--- src/rtl/memory_arbiter_pkg.sv ---
// Shared definitions for the two-port arbiter in front of the 32-byte memory:
// FSM state encoding, port identifiers and default bus widths.
package memory_arbiter_pkg;

    localparam int ADDR_WIDTH_DEF = 5;
    localparam int DATA_WIDTH_DEF = 8;

    typedef logic [1:0] state_t;

    localparam state_t ST_IDLE      = 2'd0;
    localparam state_t ST_ACCESS    = 2'd1;
    localparam state_t ST_READ_WAIT = 2'd2;

    localparam logic PORT0 = 1'b0;
    localparam logic PORT1 = 1'b1;

endpackage

--- src/rtl/rr_arbiter_2.sv ---
// Combinational two-way round-robin pick. When both requesters are valid the
// port that did not win last time is chosen; a lone requester always wins.
module rr_arbiter_2
    import memory_arbiter_pkg::*;
(
    input  logic valid0_i,
    input  logic valid1_i,
    input  logic last_grant_i,
    input  logic enable_i,
    output logic grant_id_o,
    output logic grant_valid_o
);

    // Pick the winner; grant_valid_o is suppressed while the owner is busy.
    always_comb begin
        grant_valid_o = enable_i && (valid0_i || valid1_i);
        if (valid0_i && valid1_i) begin
            grant_id_o = ~last_grant_i;
        end else if (valid1_i) begin
            grant_id_o = PORT1;
        end else begin
            grant_id_o = PORT0;
        end
    end

endmodule

--- src/rtl/memory_32byte_arbiter.sv ---
// Two-port round-robin access controller for the shared 32-byte memory.
// Accepts one single-beat read or write at a time, drives the memory control
// lines from latched command registers and routes read data back to the
// issuing port. Optional per-port accept counters: define ARB_GRANT_COUNT_EN.
module memory_32byte_arbiter
    import memory_arbiter_pkg::*;
#(
    parameter int ADDR_WIDTH   = ADDR_WIDTH_DEF,
    parameter int DATA_WIDTH   = DATA_WIDTH_DEF,
    parameter int READ_LATENCY = 1
`ifdef ARB_GRANT_COUNT_EN
    , parameter int COUNT_WIDTH = 8
`endif
)(
    input  logic                  clock,
    input  logic                  reset,
    input  logic                  req0_valid,
    input  logic                  req0_write,
    input  logic [ADDR_WIDTH-1:0] req0_address,
    input  logic [DATA_WIDTH-1:0] req0_wdata,
    output logic                  req0_ready,
    output logic                  req0_rvalid,
    output logic [DATA_WIDTH-1:0] req0_rdata,
    input  logic                  req1_valid,
    input  logic                  req1_write,
    input  logic [ADDR_WIDTH-1:0] req1_address,
    input  logic [DATA_WIDTH-1:0] req1_wdata,
    output logic                  req1_ready,
    output logic                  req1_rvalid,
    output logic [DATA_WIDTH-1:0] req1_rdata,
    output logic [ADDR_WIDTH-1:0] mem_address,
    output logic [DATA_WIDTH-1:0] mem_data_in,
    output logic                  mem_read,
    output logic                  mem_write,
    input  logic [DATA_WIDTH-1:0] mem_data_out,
    output logic                  busy
`ifdef ARB_GRANT_COUNT_EN
    , output logic [COUNT_WIDTH-1:0] grant_count0
    , output logic [COUNT_WIDTH-1:0] grant_count1
`endif
);

    // READ_WAIT counts down from READ_LATENCY-2 to zero; keep at least one bit.
    localparam int WAIT_W = (READ_LATENCY > 2) ? $clog2(READ_LATENCY - 1) : 1;

    state_t                state_q, state_d;
    logic                  last_grant_q, last_grant_d;
    logic                  cmd_port_q, cmd_port_d;
    logic                  cmd_write_q, cmd_write_d;
    logic [ADDR_WIDTH-1:0] cmd_addr_q, cmd_addr_d;
    logic [DATA_WIDTH-1:0] cmd_wdata_q, cmd_wdata_d;
    logic [WAIT_W-1:0]     wait_cnt_q, wait_cnt_d;
    logic                  rvalid0_q, rvalid0_d;
    logic                  rvalid1_q, rvalid1_d;
    logic [DATA_WIDTH-1:0] rdata0_q, rdata0_d;
    logic [DATA_WIDTH-1:0] rdata1_q, rdata1_d;

    logic grant_id;
    logic accept;
    logic read_done;

    rr_arbiter_2 u_rr_arbiter_2 (
        .valid0_i      (req0_valid),
        .valid1_i      (req1_valid),
        .last_grant_i  (last_grant_q),
        .enable_i      (state_q == ST_IDLE),
        .grant_id_o    (grant_id),
        .grant_valid_o (accept)
    );

    assign req0_ready  = accept && (grant_id == PORT0);
    assign req1_ready  = accept && (grant_id == PORT1);

    assign mem_address = cmd_addr_q;
    assign mem_data_in = cmd_wdata_q;
    assign mem_write   = cmd_write_q && (state_q == ST_ACCESS);
    assign mem_read    = !cmd_write_q &&
                         ((state_q == ST_ACCESS) || (state_q == ST_READ_WAIT));
    assign busy        = (state_q != ST_IDLE);

    assign req0_rvalid = rvalid0_q;
    assign req1_rvalid = rvalid1_q;
    assign req0_rdata  = rdata0_q;
    assign req1_rdata  = rdata1_q;

    // Flag the final cycle of a read, when memory output is captured.
    always_comb begin
        read_done = 1'b0;
        if (!cmd_write_q) begin
            if ((state_q == ST_ACCESS) && (READ_LATENCY == 1)) begin
                read_done = 1'b1;
            end
            if ((state_q == ST_READ_WAIT) && (wait_cnt_q == '0)) begin
                read_done = 1'b1;
            end
        end
    end

    // FSM next state plus command latching on accept.
    always_comb begin
        state_d      = state_q;
        last_grant_d = last_grant_q;
        cmd_port_d   = cmd_port_q;
        cmd_write_d  = cmd_write_q;
        cmd_addr_d   = cmd_addr_q;
        cmd_wdata_d  = cmd_wdata_q;
        wait_cnt_d   = wait_cnt_q;
        case (state_q)
            ST_IDLE: begin
                if (accept) begin
                    state_d      = ST_ACCESS;
                    last_grant_d = grant_id;
                    cmd_port_d   = grant_id;
                    cmd_write_d  = (grant_id == PORT1) ? req1_write   : req0_write;
                    cmd_addr_d   = (grant_id == PORT1) ? req1_address : req0_address;
                    cmd_wdata_d  = (grant_id == PORT1) ? req1_wdata   : req0_wdata;
                end
            end
            ST_ACCESS: begin
                if (cmd_write_q || (READ_LATENCY == 1)) begin
                    state_d = ST_IDLE;
                end else begin
                    state_d    = ST_READ_WAIT;
                    wait_cnt_d = WAIT_W'(READ_LATENCY - 2);
                end
            end
            ST_READ_WAIT: begin
                if (wait_cnt_q == '0) begin
                    state_d = ST_IDLE;
                end else begin
                    wait_cnt_d = wait_cnt_q - 1'b1;
                end
            end
            default: begin
                state_d = ST_IDLE;
            end
        endcase
    end

    // Route captured read data and a one-cycle valid pulse to the issuer.
    always_comb begin
        rvalid0_d = read_done && (cmd_port_q == PORT0);
        rvalid1_d = read_done && (cmd_port_q == PORT1);
        rdata0_d  = rvalid0_d ? mem_data_out : rdata0_q;
        rdata1_d  = rvalid1_d ? mem_data_out : rdata1_q;
    end

    // State, command and response registers with synchronous reset.
    always_ff @(posedge clock) begin
        if (reset) begin
            state_q      <= ST_IDLE;
            last_grant_q <= PORT1;
            cmd_port_q   <= PORT0;
            cmd_write_q  <= 1'b0;
            cmd_addr_q   <= '0;
            cmd_wdata_q  <= '0;
            wait_cnt_q   <= '0;
            rvalid0_q    <= 1'b0;
            rvalid1_q    <= 1'b0;
            rdata0_q     <= '0;
            rdata1_q     <= '0;
        end else begin
            state_q      <= state_d;
            last_grant_q <= last_grant_d;
            cmd_port_q   <= cmd_port_d;
            cmd_write_q  <= cmd_write_d;
            cmd_addr_q   <= cmd_addr_d;
            cmd_wdata_q  <= cmd_wdata_d;
            wait_cnt_q   <= wait_cnt_d;
            rvalid0_q    <= rvalid0_d;
            rvalid1_q    <= rvalid1_d;
            rdata0_q     <= rdata0_d;
            rdata1_q     <= rdata1_d;
        end
    end

`ifdef ARB_GRANT_COUNT_EN
    logic [COUNT_WIDTH-1:0] count0_q, count0_d;
    logic [COUNT_WIDTH-1:0] count1_q, count1_d;

    // Saturating per-port accept counters.
    always_comb begin
        count0_d = count0_q;
        count1_d = count1_q;
        if (req0_ready && (count0_q != '1)) begin
            count0_d = count0_q + 1'b1;
        end
        if (req1_ready && (count1_q != '1)) begin
            count1_d = count1_q + 1'b1;
        end
    end

    // Counter registers, cleared by reset.
    always_ff @(posedge clock) begin
        if (reset) begin
            count0_q <= '0;
            count1_q <= '0;
        end else begin
            count0_q <= count0_d;
            count1_q <= count1_d;
        end
    end

    assign grant_count0 = count0_q;
    assign grant_count1 = count1_q;
`endif

endmodule

--- config.mk ---
export PLATFORM = asap7
export DESIGN_NAME = memory_32byte_arbiter
export DESIGN_NICKNAME = d
export VERILOG_FILES = /design/src/rtl/memory_arbiter_pkg.sv /design/src/rtl/rr_arbiter_2.sv /design/src/rtl/memory_32byte_arbiter.sv
export SDC_FILE = /design/constraint.sdc
export NUM_CORES = 1
export LEC_CHECK = 0
export BUFFER_PORTS_ARGS = -buffer_cell BUFx2_ASAP7_75t_R
export CORE_UTILIZATION = 40
export CORNER = TC
export DETAILED_ROUTE_END_ITERATION = 8
export PLACE_DENSITY_LB_ADDON = 0.08
export SLEW_MARGIN = 40
export SYNTH_ARGS = -nofsm -noshare
export SYNTH_HDL_FRONTEND = slang
export SYNTH_SLANG_ARGS = --single-unit
--- constraint.sdc ---
# times in ps, capacitances in fF
create_clock -name clock -period 310 [get_ports clock]
set_input_delay 31 -clock clock [delete_from_list [all_inputs] [get_ports clock]]
set_output_delay 31 -clock clock [all_outputs]
set_load 1 [all_outputs]
--- asap7_excerpts/config.mk ---
# From asap7/config.mk (excerpt)
# The design's config.mk overrides what is set with ?=.
export DONT_USE_CELLS          = *x1p*_ASAP7* *xp*_ASAP7*
export DONT_USE_CELLS          += SDF* ICG*
export IO_PLACER_H             ?= M4
export IO_PLACER_V             ?= M5
export PLACE_DENSITY ?= 0.60
export MIN_ROUTING_LAYER       ?= M2
export MIN_CLK_ROUTING_LAYER   ?= M4
export MAX_ROUTING_LAYER       ?= M7
--- asap7_excerpts/tech.lef ---
# From asap7/lef/asap7_tech_1x_201209.lef (excerpt)
LAYER M1
  TYPE ROUTING ;
  DIRECTION VERTICAL ;
  PITCH 0.036 ;
  WIDTH 0.018 ;
END M1
LAYER M2
  TYPE ROUTING ;
  DIRECTION HORIZONTAL ;
  WIDTH 0.018 ;
  PITCH 0.045 0.036 ;
END M2
LAYER M3
  TYPE ROUTING ;
  DIRECTION VERTICAL ;
  PITCH 0.036 ;
  WIDTH 0.018 ;
END M3
LAYER M4
  TYPE ROUTING ;
  DIRECTION HORIZONTAL ;
  PITCH 0.048 ;
  WIDTH 0.024 ;
END M4
LAYER M5
  TYPE ROUTING ;
  DIRECTION VERTICAL ;
  PITCH 0.048 ;
  WIDTH 0.024 ;
END M5
LAYER M6
  TYPE ROUTING ;
  DIRECTION HORIZONTAL ;
  PITCH 0.064 ;
  WIDTH 0.032 ;
END M6
LAYER M7
  TYPE ROUTING ;
  DIRECTION VERTICAL ;
  PITCH 0.064 ;
  WIDTH 0.032 ;
  TYPE ROUTING ;
  DIRECTION VERTICAL ;
END M7
# From asap7/lef/asap7sc7p5t_28_R_1x_220121a.lef (excerpt)
SITE asap7sc7p5t
  CLASS CORE ;
  SIZE 0.054 BY 0.270 ;
END asap7sc7p5t
--- asap7_excerpts/setRC.tcl ---
# From asap7/setRC.tcl (excerpt)
# Resistance in kohm and capacitance in fF, per um of wire. Final timing uses extracted values instead.
set_layer_rc -layer M2 -resistance 4.62311E-02 -capacitance 1.84542E-01
set_layer_rc -layer M3 -resistance 3.63251E-02 -capacitance 1.53955E-01
set_layer_rc -layer M4 -resistance 2.03083E-02 -capacitance 1.89434E-01
set_layer_rc -layer M5 -resistance 1.93005E-02 -capacitance 1.71593E-01
set_layer_rc -layer M6 -resistance 1.18619E-02 -capacitance 1.76146E-01
set_layer_rc -layer M7 -resistance 1.25311E-02 -capacitance 1.47030E-01
set_wire_rc -signal -resistance 3.23151E-02 -capacitance 1.73323E-01
set_wire_rc -clock -resistance 5.13971E-02 -capacitance 1.44549E-01
--- asap7_excerpts/cells.lib ---
/* Parts of the Liberty data used for synthesis and timing (excerpt, values as in the source). It
   holds, for a selection of cell families, the type with the most total area after synthesis of run
   1. It also covers part of the worst setup path after synthesis of run 1. Delay tables are given
   for some arcs of that path, cut to the rows and columns near its slews and loads. Where several
   tables fit an arc's edges, the slowest sets its delay; tables that set no delay on this path are
   left out. All files have the units and conditions of the first. Other cells, attributes and
   tables are omitted. */
/* asap7/lib/NLDM/asap7sc7p5t_INVBUF_RVT_TT_nldm_220122.lib.gz */
library (asap7sc7p5t_INVBUF_RVT_TT_nldm_211120) {
  delay_model : table_lookup;
  capacitive_load_unit (1,ff);
  leakage_power_unit : "1pW";
  time_unit : "1ps";
  voltage_unit : "1V";
  nom_temperature : 25;
  nom_voltage : 0.7;
  operating_conditions (PVT_0P7V_25C) {
    process : 1;
    temperature : 25;
    voltage : 0.7;
  }
  lu_table_template (delay_template_7x7_x1) {
    variable_1 : input_net_transition;
    variable_2 : total_output_net_capacitance;
  }
  cell (BUFx6f_ASAP7_75t_R) {
    area : 0.1458;
    pin (Y) {
      direction : output;
      function : "A";
      max_capacitance : 184.32;
      timing () {
        related_pin : "A";
        timing_sense : positive_unate;
        timing_type : combinational;
        cell_fall (delay_template_7x7_x1) {
          index_1 ("5, 10, 20");
          index_2 ("5.76, 11.52");
          values ( \
            "18.1043, 21.8641", \
            "19.9362, 23.7036", \
            "23.4789, 27.2467" \
          );
        }
      }
    }
    pin (A) {
      direction : input;
      capacitance : 1.20287;
    }
  }
  cell (INVx1_ASAP7_75t_R) {
    area : 0.04374;
    leakage_power () {
      value : 51.1588;
    }
    pin (Y) {
      direction : output;
      function : "!A";
      max_capacitance : 46.08;
      timing () {
        related_pin : "A";
        timing_sense : negative_unate;
        timing_type : combinational;
        cell_fall (delay_template_7x7_x1) {
          index_1 ("10, 20, 40");
          index_2 ("1.44, 2.88");
          values ( \
            "10.1596, 14.8368", \
            "13.3743, 18.4017", \
            "17.8226, 24.5832" \
          );
        }
      }
    }
    pin (A) {
      direction : input;
      capacitance : 0.619928;
    }
  }
}
/* asap7/lib/NLDM/asap7sc7p5t_OA_RVT_TT_nldm_211120.lib.gz */
library (asap7sc7p5t_OA_RVT_TT_nldm_211120) {
  lu_table_template (delay_template_7x7_x1) {
    variable_1 : input_net_transition;
    variable_2 : total_output_net_capacitance;
  }
  cell (OA211x2_ASAP7_75t_R) {
    area : 0.11664;
    pin (Y) {
      direction : output;
      function : "(A1 * B * C) + (A2 * B * C)";
      max_capacitance : 92.16;
      timing () {
        related_pin : "B";
        timing_sense : positive_unate;
        timing_type : combinational;
        when : "(A1 * !A2 * C)";
        cell_rise (delay_template_7x7_x1) {
          index_1 ("10, 20");
          index_2 ("1.44, 2.88");
          values ( \
            "28.1596, 32.3016", \
            "30.5514, 34.6914" \
          );
        }
      }
    }
    pin (A1) {
      direction : input;
      capacitance : 0.488092;
    }
    pin (A2) {
      direction : input;
      capacitance : 0.516908;
    }
    pin (B) {
      direction : input;
      capacitance : 0.393812;
    }
    pin (C) {
      direction : input;
      capacitance : 0.404454;
    }
  }
  cell (OA21x2_ASAP7_75t_R) {
    area : 0.10206;
    leakage_power () {
      value : 177.822;
    }
    pin (Y) {
      direction : output;
      function : "(A1 * B) + (A2 * B)";
      max_capacitance : 92.16;
    }
    pin (A1) {
      direction : input;
      capacitance : 0.554684;
    }
    pin (A2) {
      direction : input;
      capacitance : 0.584891;
    }
    pin (B) {
      direction : input;
      capacitance : 0.572654;
    }
  }
}
/* asap7/lib/NLDM/asap7sc7p5t_SEQ_RVT_TT_nldm_220123.lib */
library (asap7sc7p5t_SEQ_RVT_TT_nldm_220123) {
  lu_table_template (delay_template_7x7) {
    variable_1 : input_net_transition;
    variable_2 : total_output_net_capacitance;
  }
  cell (DFFHQNx1_ASAP7_75t_R) {
    area : 0.2916;
    leakage_power () {
      value : 229.737;
    }
    pin (QN) {
      direction : output;
      function : "IQN";
      max_capacitance : 46.08;
      timing () {
        related_pin : "CLK";
        timing_sense : non_unate;
        timing_type : rising_edge;
        cell_rise (delay_template_7x7) {
          index_1 ("5, 10");
          index_2 ("1.44, 2.88, 5.76");
          values ( \
            "51.7585, 59.6949, 73.0025", \
            "53.4897, 61.4278, 74.7336" \
          );
        }
      }
    }
    pin (CLK) {
      direction : input;
      capacitance : 0.474736;
    }
    pin (D) {
      direction : input;
      capacitance : 0.558822;
    }
    ff (IQN,IQNN) {
      clocked_on : "CLK";
      next_state : "!D";
    }
  }
}
/* asap7/lib/NLDM/asap7sc7p5t_SIMPLE_RVT_TT_nldm_211120.lib.gz */
library (asap7sc7p5t_SIMPLE_RVT_TT_nldm_211120) {
  cell (NAND2x1_ASAP7_75t_R) {
    area : 0.08748;
    leakage_power () {
      value : 91.2355;
    }
    pin (Y) {
      direction : output;
      function : "(!A) + (!B)";
      max_capacitance : 46.08;
    }
    pin (A) {
      direction : input;
      capacitance : 0.990183;
    }
    pin (B) {
      direction : input;
      capacitance : 0.990331;
    }
  }
}
# Word-level counts from Yosys, hierarchy flattened
# Cells that the tools add are included.
[word_totals]
wordCells = 48
input_bits = 40
out_inout_bits = 36
regBits = 37
[classes]
n_mux = 12
addsub = 1
bitwise_logic = 4
n_reduce_logical = 16
eq_ne = 4
[op_table]
columns = ["cell", "n"]
rows = [
  ["logical AND 1 bit", 9],
  ["2-to-1 mux 8 bit", 1],
  ["2-to-1 mux 1 bit", 7],
  ["2-to-1 mux 5 bit", 1],
  ["2-to-1 mux 2 bit", 2],
  ["!= test 2 bit (second input constant)", 2],
  ["NOT 1 bit", 4],
  ["case mux 2 bit (2 select lines)", 1],
  ["AND reduction 2 bit", 2],
  ["== test 2 x 1 -> 1 bit (second input constant)", 1],
  ["== test 2 bit (second input constant)", 1],
  ["logical NOT 2 bit", 1],
  ["logical OR 1 bit", 2],
  ["nonzero test 2 bit", 1],
  ["logical NOT 1 bit", 1],
  ["subtractor 1 bit (second input constant)", 1],
]

# Longest topological paths before layout
# Gate-level depths: netlist of run 1.
[depth]
ltp_word = 5
ltp_mapped = 6
depth_no_buf = 4

# Modules after synthesis
# A second synthesis of run 1 with hierarchy kept.
[hier_totals]
hier_cells = 199
area_unflattened_um2 = 24.436
[by_module_without_submodules]
columns = ["module", "cells_each", "seq_area_each_um2", "instances", "area_each_um2"]
rows = [
  ["memory_32byte_arbiter", 196, 10.206, 1, 24.159],
  ["rr_arbiter_2", 3, 0.000, 1, 0.277],
]

# Worst setup path after synthesis of run 1
# OpenSTA, ideal clock, no wires.
[synth_timing]
kind = "register to register"
from = "register cmd_write_q"
to = "register rdata1_q[3], in the netlist req1_rdata[3]"
arrival_time_ps = 183.2
required_ps = 289.9
period_less_slack_ps = 203.3
setup_slack_ps = 106.7
setup_ps = 20.1
stages_incl_launch_ff = 7
path_cell_list = "DFFHQNx1 > INVx1 > OR3x1 > BUFx6f > BUFx12f > NAND2x1 > OA211x2"
[synth_via]
elab_chain_len = 2
[synth_lines]
columns = ["element", "line_no", "rtl"]
rows = [
  ["start: declaration", "memory_32byte_arbiter.sv:49", "logic cmd_write_q, cmd_write_d;"],
  ["start signal: assignment", "memory_32byte_arbiter.sv:166", "cmd_write_q <= cmd_write_d;"],
  ["2-to-1 mux 1 bit", "memory_32byte_arbiter.sv:89", "if (!cmd_write_q) begin"],
  ["logical AND 1 bit", "memory_32byte_arbiter.sv:143", "rvalid1_d = read_done && (cmd_port_q == PORT1);"],
  ["end signal: assignment", "memory_32byte_arbiter.sv:173", "rdata1_q <= rdata1_d;"],
  ["end: declaration", "memory_32byte_arbiter.sv:56", "logic [DATA_WIDTH-1:0] rdata1_q, rdata1_d;"],
]
# Every way passes these cells.
# A chain may end at the register's enable or synchronous reset.

# Worst setup path after layout of run 1
[layout_timing]
from = "register state_q[0]"
to = "output req0_ready"
[layout_via]
elab_chain_len = 3
[layout_lines]
columns = ["element", "line_no", "rtl"]
rows = [
  ["start: declaration", "memory_32byte_arbiter.sv:46", "state_t state_q, state_d;"],
  ["start signal: assignment", "memory_32byte_arbiter.sv:163", "state_q <= state_d;"],
  ["logical NOT 2 bit", "memory_32byte_arbiter.sv:66", ".enable_i (state_q == ST_IDLE),"],
  ["logical AND 1 bit", "rr_arbiter_2.sv:16", "grant_valid_o = enable_i && (valid0_i || valid1_i);"],
  ["logical AND 1 bit", "memory_32byte_arbiter.sv:71", "assign req0_ready = accept && (grant_id == PORT0);"],
  ["end: declaration", "memory_32byte_arbiter.sv:21", "output logic req0_ready,"],
]
# Every way passes these cells.

# The excerpt's cells in the synthesized netlist of run 1
[synth_cells_by_type]
columns = ["cell_type", "n", "area_um2"]
rows = [
  ["DFFHQNx1", 35, 10.206],
  ["OA21x2", 27, 2.756],
  ["OA211x2", 16, 1.866],
  ["INVx1", 37, 1.618],
  ["NAND2x1", 17, 1.487],
  ["BUFx6f", 4, 0.583],
  ["types not in the excerpt (12)", 57, 5.468],
  ["all cells", 193, 23.984],
]

# Cell delays on the worst setup path before layout of run 1
# OpenSTA, ideal clock, no wires.
[synth_launch]
kind = "register to register"
launch_clock_arrival_ps = 0.0
[synth_arcs]
columns = ["cell_type", "pins", "edge_in_out", "input_transition_ps", "fanout", "output_load_fF", "arc_delay_ps", "t_out_ps"]
rows = [
  ["DFFHQNx1", "CLK->QN", "rise->rise", 0.0, 3, 2.16, 54.0, 54.0],
  ["INVx1", "A->Y", "rise->fall", 31.0, 3, 1.66, 16.7, 70.8],
  ["OR3x1", "B->Y", "fall->fall", 18.5, 1, 1.20, 33.0, 103.8],
  ["BUFx6f", "A->Y", "fall->fall", 15.4, 8, 9.27, 24.2, 127.9],
  ["BUFx12f", "A->Y", "fall->fall", 15.3, 10, 6.14, 20.1, 148.0],
  ["NAND2x1", "B->Y", "fall->rise", 8.9, 1, 0.39, 8.4, 156.4],
  ["OA211x2", "B->Y", "rise->rise", 14.8, 1, 0.56, 26.8, 183.2],
]
[synth_capture]
arrival_time_ps = 183.2
required_ps = 289.9
setup_slack_ps = 106.7

==> results of run 1 <==
-- cell type report --
class,count,share of cell area
clock buffers,8,0.0236
inverters,38,0.0563
multi-input cells,107,0.344
flip-flops and latches,35,0.337
well taps,56,0.0539
repair buffers,77,0.186
-- placed cells by master (no fill, tap or decap), drive strengths merged --
master  count
AND4        4
AO21       16
DFFHQN     35
AND2       15
NAND2      17
AND3        1
NOR2        6
OA211      16
OR3         3
BUF        85
INV        38
OA21       27
AO221       2
-- critical path: cells and delay by family (launching register included) --
| kind | cells | cell delay (ps) |
|---|---|---|
| and+or+nand+nor | 1 | 32 |
| DFF | 1 | 90 |
| buffers and inverters | 1 | 18 |
| AOI/OAI and AO/OA | 1 | 59 |
-- power groups by stage --
stage | clock [uW] | sequential (uW) | combinational, uW
after floorplan | 0 | 157 | 54.6
after global placement | 0 | 159 | 72.0
after detailed placement | 0 | 159 | 72.2
after CTS | 81.0 | 153 | 72.7
after global routing | 85.0 | 153 | 76.2
final | 79.4 | 153 | 72.0
-- metrics by stage --
step	power [uW]	setup slack [ps]	cells	util	hold slack [ps]
6_report	304	24.1	321	0.523	8.37
5_1_grt	315	11.5	321	0.523	3.81
4_1_cts	307	23.2	321	0.523	6.13
3_5_place_dp	231	59.4	312	0.509	58.7
3_3_place_gp	231	61.1	312	0.509	59.1
2_1_floorplan	212	107	193	-	50.4
-- state kept, by name, summed over array words and instances, names as in the netlist --
register,cells
req0_rdata,8
last_grant_q,1
req0_rvalid,1
mem_data_in,8
state_q,1
cmd_port_q,1
mem_address,5
req1_rvalid,1
req1_rdata,8
cmd_write_q,1
-- path summary, 6_finish.rpt --
path | start | end | slack [ps] | cells past startpoint
worst max-delay path | state_q[0]$_SDFFE_PP0P_ | req0_ready | 24 | 3
worst min-delay path | mem_data_out[1] | req0_rdata[1]$_SDFFE_PP0P_ | 8 | 2
worst max register to register | state_q[0]$_SDFFE_PP0P_ | req1_rdata[3]$_SDFFE_PP0P_ | 57 | 3
worst min register to register | mem_address[2]$_SDFFE_PP0P_ | mem_address[2]$_SDFFE_PP0P_ | 76 | 2
-- repair_timing --
action                                  in CTS  in global routing
setup buffers                                0                  0
endpoints found under the setup margin       0                  0
hold buffers                                 1                  0
hold endpoints to repair                     2                  0
gates resized for setup                      0                  0
-- Yosys cell counts (all sizes together) --
master	n	area (sq um)
AND4	4	0.408
OR3	3	0.262
NOR2	6	0.525
DFFHQN	35	10.2
BUF	13	1.66
NAND2	17	1.49
AO21	16	1.41
INV	38	1.71
AND2	15	1.31
OA211	16	1.87
OA21	27	2.76
AO221	2	0.292
AND3	1	0.0875
-- per-layer routing --
layer / global-route usage / vias up / share of wire
M1: - / 762 / -
M2: 0.148 / 918 / 0.43
M3: 0.107 / 109 / 0.41
M4: 0.0380 / 43 / 0.095
M5: 0.0334 / 0 / 0.067
M6: 0 / 0 / 0
M7: 0 / - / 0
-- cells by family (layout without fill, tap and decap cells) --
group | after synthesis | count (layout) | synth area share
AND/OR/NAND/NOR | 46 | 46 | 0.170
buffers and inverters | 51 | 123 | 0.140
AO/OA/AOI/OAI | 61 | 61 | 0.264
flip-flops | 35 | 35 | 0.426
==> flow_metrics.env, run 1 <==
export IMPL_status="completed"
export IMPL_io_buffers=75
export IMPL_drt_initial_drc_count=14
export IMPL_synth_avg_cell_area_sq_um=0.124
export IMPL_regArea_sq_um=10.2
export IMPL_ys_ff_latch=35
export IMPL_drv_cap=0
export IMPL_fin_setup_tns_ps=0
export IMPL_crit_path_max_incr_delay_ps=90
export IMPL_dp_hpwl_um=365
export IMPL_firstDrtPassIters=3
export IMPL_drive_gt1_frac=0.547
export IMPL_syn_to_final_growth_pct=26.3
export IMPL_grt_use_total=0.0657
export IMPL_fin_crit_sh=0.922
export IMPL_wl_m4_um=47
export IMPL_grt_max_degree=20
export IMPL_grt_pass1_wl_um=796
export IMPL_powerDensity_nw_per_um2=10000
export IMPL_syn_nets=233
export IMPL_cp_cell_sequence="OA21x2 > AND2x2 > BUFx2"
export IMPL_rows=28
export IMPL_yosysSeqAreaShare=0.426
export IMPL_timing_max_transition_violations_final=0
export IMPL_fin_crit_ps=286
export IMPL_cts_htree_levels=2
export IMPL_relSlewSlack=0.546
export IMPL_setup_viol=0
export IMPL_power_frac_comb=0.237
export IMPL_start_util=0.414
export IMPL_leakagePower_uw=0.0262
export IMPL_grt_overflow_total=0
export IMPL_skew_ps=3.99
export IMPL_intPower_uw=224
export IMPL_switching_share=0.264
export IMPL_gp_congestion=0.490
export IMPL_end_kind="primary output"
export IMPL_path_class="register to primary output"
export IMPL_critPathArrivalTime_ps=255
export IMPL_cpMaxStageDelayCell="DFFHQNx1"
export IMPL_wire_per_inst_um=1.54
export IMPL_ant_nets=0
export IMPL_dieArea_sq_um=94.9
export IMPL_wirelength_um=495
export IMPL_synthCells=193
export IMPL_n_fill_cell=355
export IMPL_fin_area_sq_um=30.3
export IMPL_synth_cell_area_sq_um=24.0
export IMPL_cts_root_buf="BUFx2"
export IMPL_wl_m2_um=212
export IMPL_insertedDiodeCount=0
export IMPL_ios=76
export IMPL_crit_fanout=17
export IMPL_routed_via_density=5.71
export IMPL_ir_worst_vdd_v=0.00220
export IMPL_placed_cell_area_sq_um=29.5
export IMPL_clk_pin_slew_ps=32
export IMPL_required_ps=279
export IMPL_timing_hold_violations_final=0
export IMPL_min_delay_path_class="input port to register"
export IMPL_cp_start_kind="register"
export IMPL_cts_tree="built"
export IMPL_clock_sinks=35
export IMPL_final_nets=304
export IMPL_dr_total_vias=1832
export IMPL_drc=0
export IMPL_yosysUniqueCellTypes=18
export IMPL_power_share_clock=0.261
export IMPL_worstMarginPinSlew_ps=145
export IMPL_seq_power_share=0.502
export IMPL_grt_pass1_vias=1772
export IMPL_rsz0062_at_grt="no"
export IMPL_clock_latency_ps=51
export IMPL_wl_m3_um=201
export IMPL_yosys_warnings=1
export IMPL_switching_power_uw=80.2
export IMPL_numCtsBuffers=5
export IMPL_max_freq_ghz=3.50
export IMPL_fp_dieH_um=9.74
export IMPL_clockBufferDepth=2
export IMPL_multiInputGateArea_sq_um=10.4
export IMPL_core_sq_um=58.0
export IMPL_die_w_um=9.74
No activity file was read; power rests on OpenSTA's default activity.
==> run 2, diff against run 1 <==
--- a/config.mk
+++ b/config.mk
@@ -6,7 +6,7 @@
 export NUM_CORES = 1
 export LEC_CHECK = 0
 export BUFFER_PORTS_ARGS = -buffer_cell BUFx2_ASAP7_75t_R
-export CORE_UTILIZATION = 40
+export CORE_UTILIZATION = 53
 export CORNER = TC
 export DETAILED_ROUTE_END_ITERATION = 8
 export PLACE_DENSITY_LB_ADDON = 0.08
==> flow_metrics.env, run 2 (synthesis results as in run 1) <==
export IMPL_clock_latency_ps=52
export IMPL_seq_power_share=0.496
export IMPL_critPathLaunch="last_grant_q$_SDFFE_PP1P_"
export IMPL_power_frac_comb=0.237
export IMPL_grt_pass1_wl_um=719
export IMPL_clockBufferDepth=2
export IMPL_grt_pass1_vias=1716
export IMPL_p_total_uw=307
export IMPL_skew_ps=4.60
export IMPL_timing_max_transition_violations_final=0
export IMPL_max_freq_ghz=3.56
export IMPL_routed_via_density=5.65
export IMPL_intPower_uw=225
export IMPL_clk_pin_slew_ps=34
export IMPL_worstMarginPinSlew_ps=149
export IMPL_grt_use_total=0.0738
export IMPL_powerDensity_nw_per_um2=10200
export IMPL_cp_start_kind="register"
export IMPL_cts_root_buf="BUFx2"
export IMPL_core_sq_um=43.4
export IMPL_drive_gt1_frac=0.549
export IMPL_cts_tree="built"
export IMPL_clock_sinks=35
export IMPL_cp_cell_sequence="INVx1 > AO21x1 > AND2x2 > BUFx2"
export IMPL_power_share_clock=0.268
export IMPL_fp_dieH_um=8.73
export IMPL_min_delay_path_class="input port to register"
export IMPL_place_ws_ps=75.5
export IMPL_die_w_um=8.73
export IMPL_setup_viol=0
export IMPL_drv_cap=0
export IMPL_firstDrtPassIters=2
export IMPL_fin_crit_ps=281
export IMPL_whs_ps=7.96
export IMPL_final_nets=305
export IMPL_switching_power_uw=81.7
export IMPL_dp_hpwl_um=335
export IMPL_fin_setup_tns_ps=0
export IMPL_cp_top_family="flip-flops"
export IMPL_relSlewSlack=0.533
export IMPL_cts_htree_levels=2
export IMPL_rsz0062_at_grt="no"
export IMPL_postLayoutCoreUtil=0.696
export IMPL_drt_initial_drc_count=33
export IMPL_status="completed"
export IMPL_io_buffers=75
export IMPL_worstPathBufferInverterCount=2
export IMPL_cpMaxStageDelayCell="DFFHQNx1"
export IMPL_crit_path_max_incr_delay_ps=62
export IMPL_ios=76
export IMPL_syn_to_final_growth_pct=25.9
export IMPL_r2r_start="cmd_write_q$_SDFFE_PP0P_"
export IMPL_leakagePower_uw=0.0264
export IMPL_rows=24
export IMPL_hp_start="mem_data_out[7]"
export IMPL_insertedDiodeCount=0
export IMPL_numCtsBuffers=5
export IMPL_crit_fanout=15
export IMPL_n_fill_cell=270
export IMPL_fin_crit_sh=0.907
export IMPL_required_ps=279
export IMPL_start_util=0.553
export IMPL_wire_per_inst_um=1.41
export IMPL_ir_worst_vdd_v=0.00233
export IMPL_timing_hold_violations_final=0
export IMPL_critPathArrivalTime_ps=250
export IMPL_gp_congestion=0.505
export IMPL_cts_post_setup_buffers_inserted=0
export IMPL_end_kind="primary output"
export IMPL_drc=0
export IMPL_wirelength_um=443
export IMPL_timing_final_ws_setup_ps=28.8
export IMPL_dieArea_sq_um=76.2
export IMPL_grt_overflow_total=0
export IMPL_dr_total_vias=1773
export IMPL_switching_share=0.266
export IMPL_ant_nets=0
export IMPL_grt_max_degree=24
export IMPL_path_class="register to primary output"
export IMPL_mostFrequentLayoutCells="BUFx2, INVx1, DFFHQNx1"
export IMPL_final_common_cell="BUFx2"
## run 2: cell types whose count changed in the layout (fill, tap and decap cells not counted), sizes merged
cell,delta
INV,+1
## run 2: final cells by class
type                            instances  area, sq um  share of cell area
Multi-Input combinational cell        107         10.4               0.345
Sequential cell                        35         10.2               0.338
Timing Repair Buffer                   78         5.72               0.189
Inverter                               38         1.71              0.0565
Tap cell                               48         1.40              0.0464
Clock buffer                            7        0.685              0.0227
Clock inverter                          1       0.0729             0.00241
## run 2: power by group through the flow
stage               clock (uW)  combinational, uW  sequential [uW]
floorplan                    0               54.6              157
global placement             0               72.6              158
detailed placement           0               72.7              158
CTS                       83.5               73.3              152
global route              87.5               76.6              153
finish                    82.2               72.6              152
## run 2: routing by layer
| layer | up-vias | global-route usage | routed length (um) |
|---|---|---|---|
| M6 | 0 | 0 | 0 |
| M1 | 764 | - | - |
| M3 | 120 | 0.128 | 187 |
| M4 | 41 | 0.0601 | 66 |
| M7 | - | 0 | 0 |
| M2 | 848 | 0.144 | 158 |
| M5 | 0 | 0.0342 | 31 |
## run 2: path summary, 6_finish.rpt
path	end	cells past startpoint	slack, ps
worst max-delay path	req0_ready	4	29
worst min-delay path	req0_rdata[7]$_SDFFE_PP0P_	2	8
worst max register to register	req1_rdata[5]$_SDFFE_PP0P_	4	71
worst min register to register	mem_address[3]$_SDFFE_PP0P_	2	76
## run 2: metrics by stage
stage          instance area (sq um)  cells
2_1_floorplan                   24.0    193
3_3_place_gp                    29.4    305
3_5_place_dp                    29.4    305
4_1_cts                         30.2    314
5_1_grt                         30.2    314
6_report                        30.2    314
## run 2: repair_timing
action | in CTS | in global routing
hold endpoints to repair | 2 | 0
setup endpoints to repair | 0 | 0
gates resized for setup | 0 | 0
hold buffers | 1 | 0
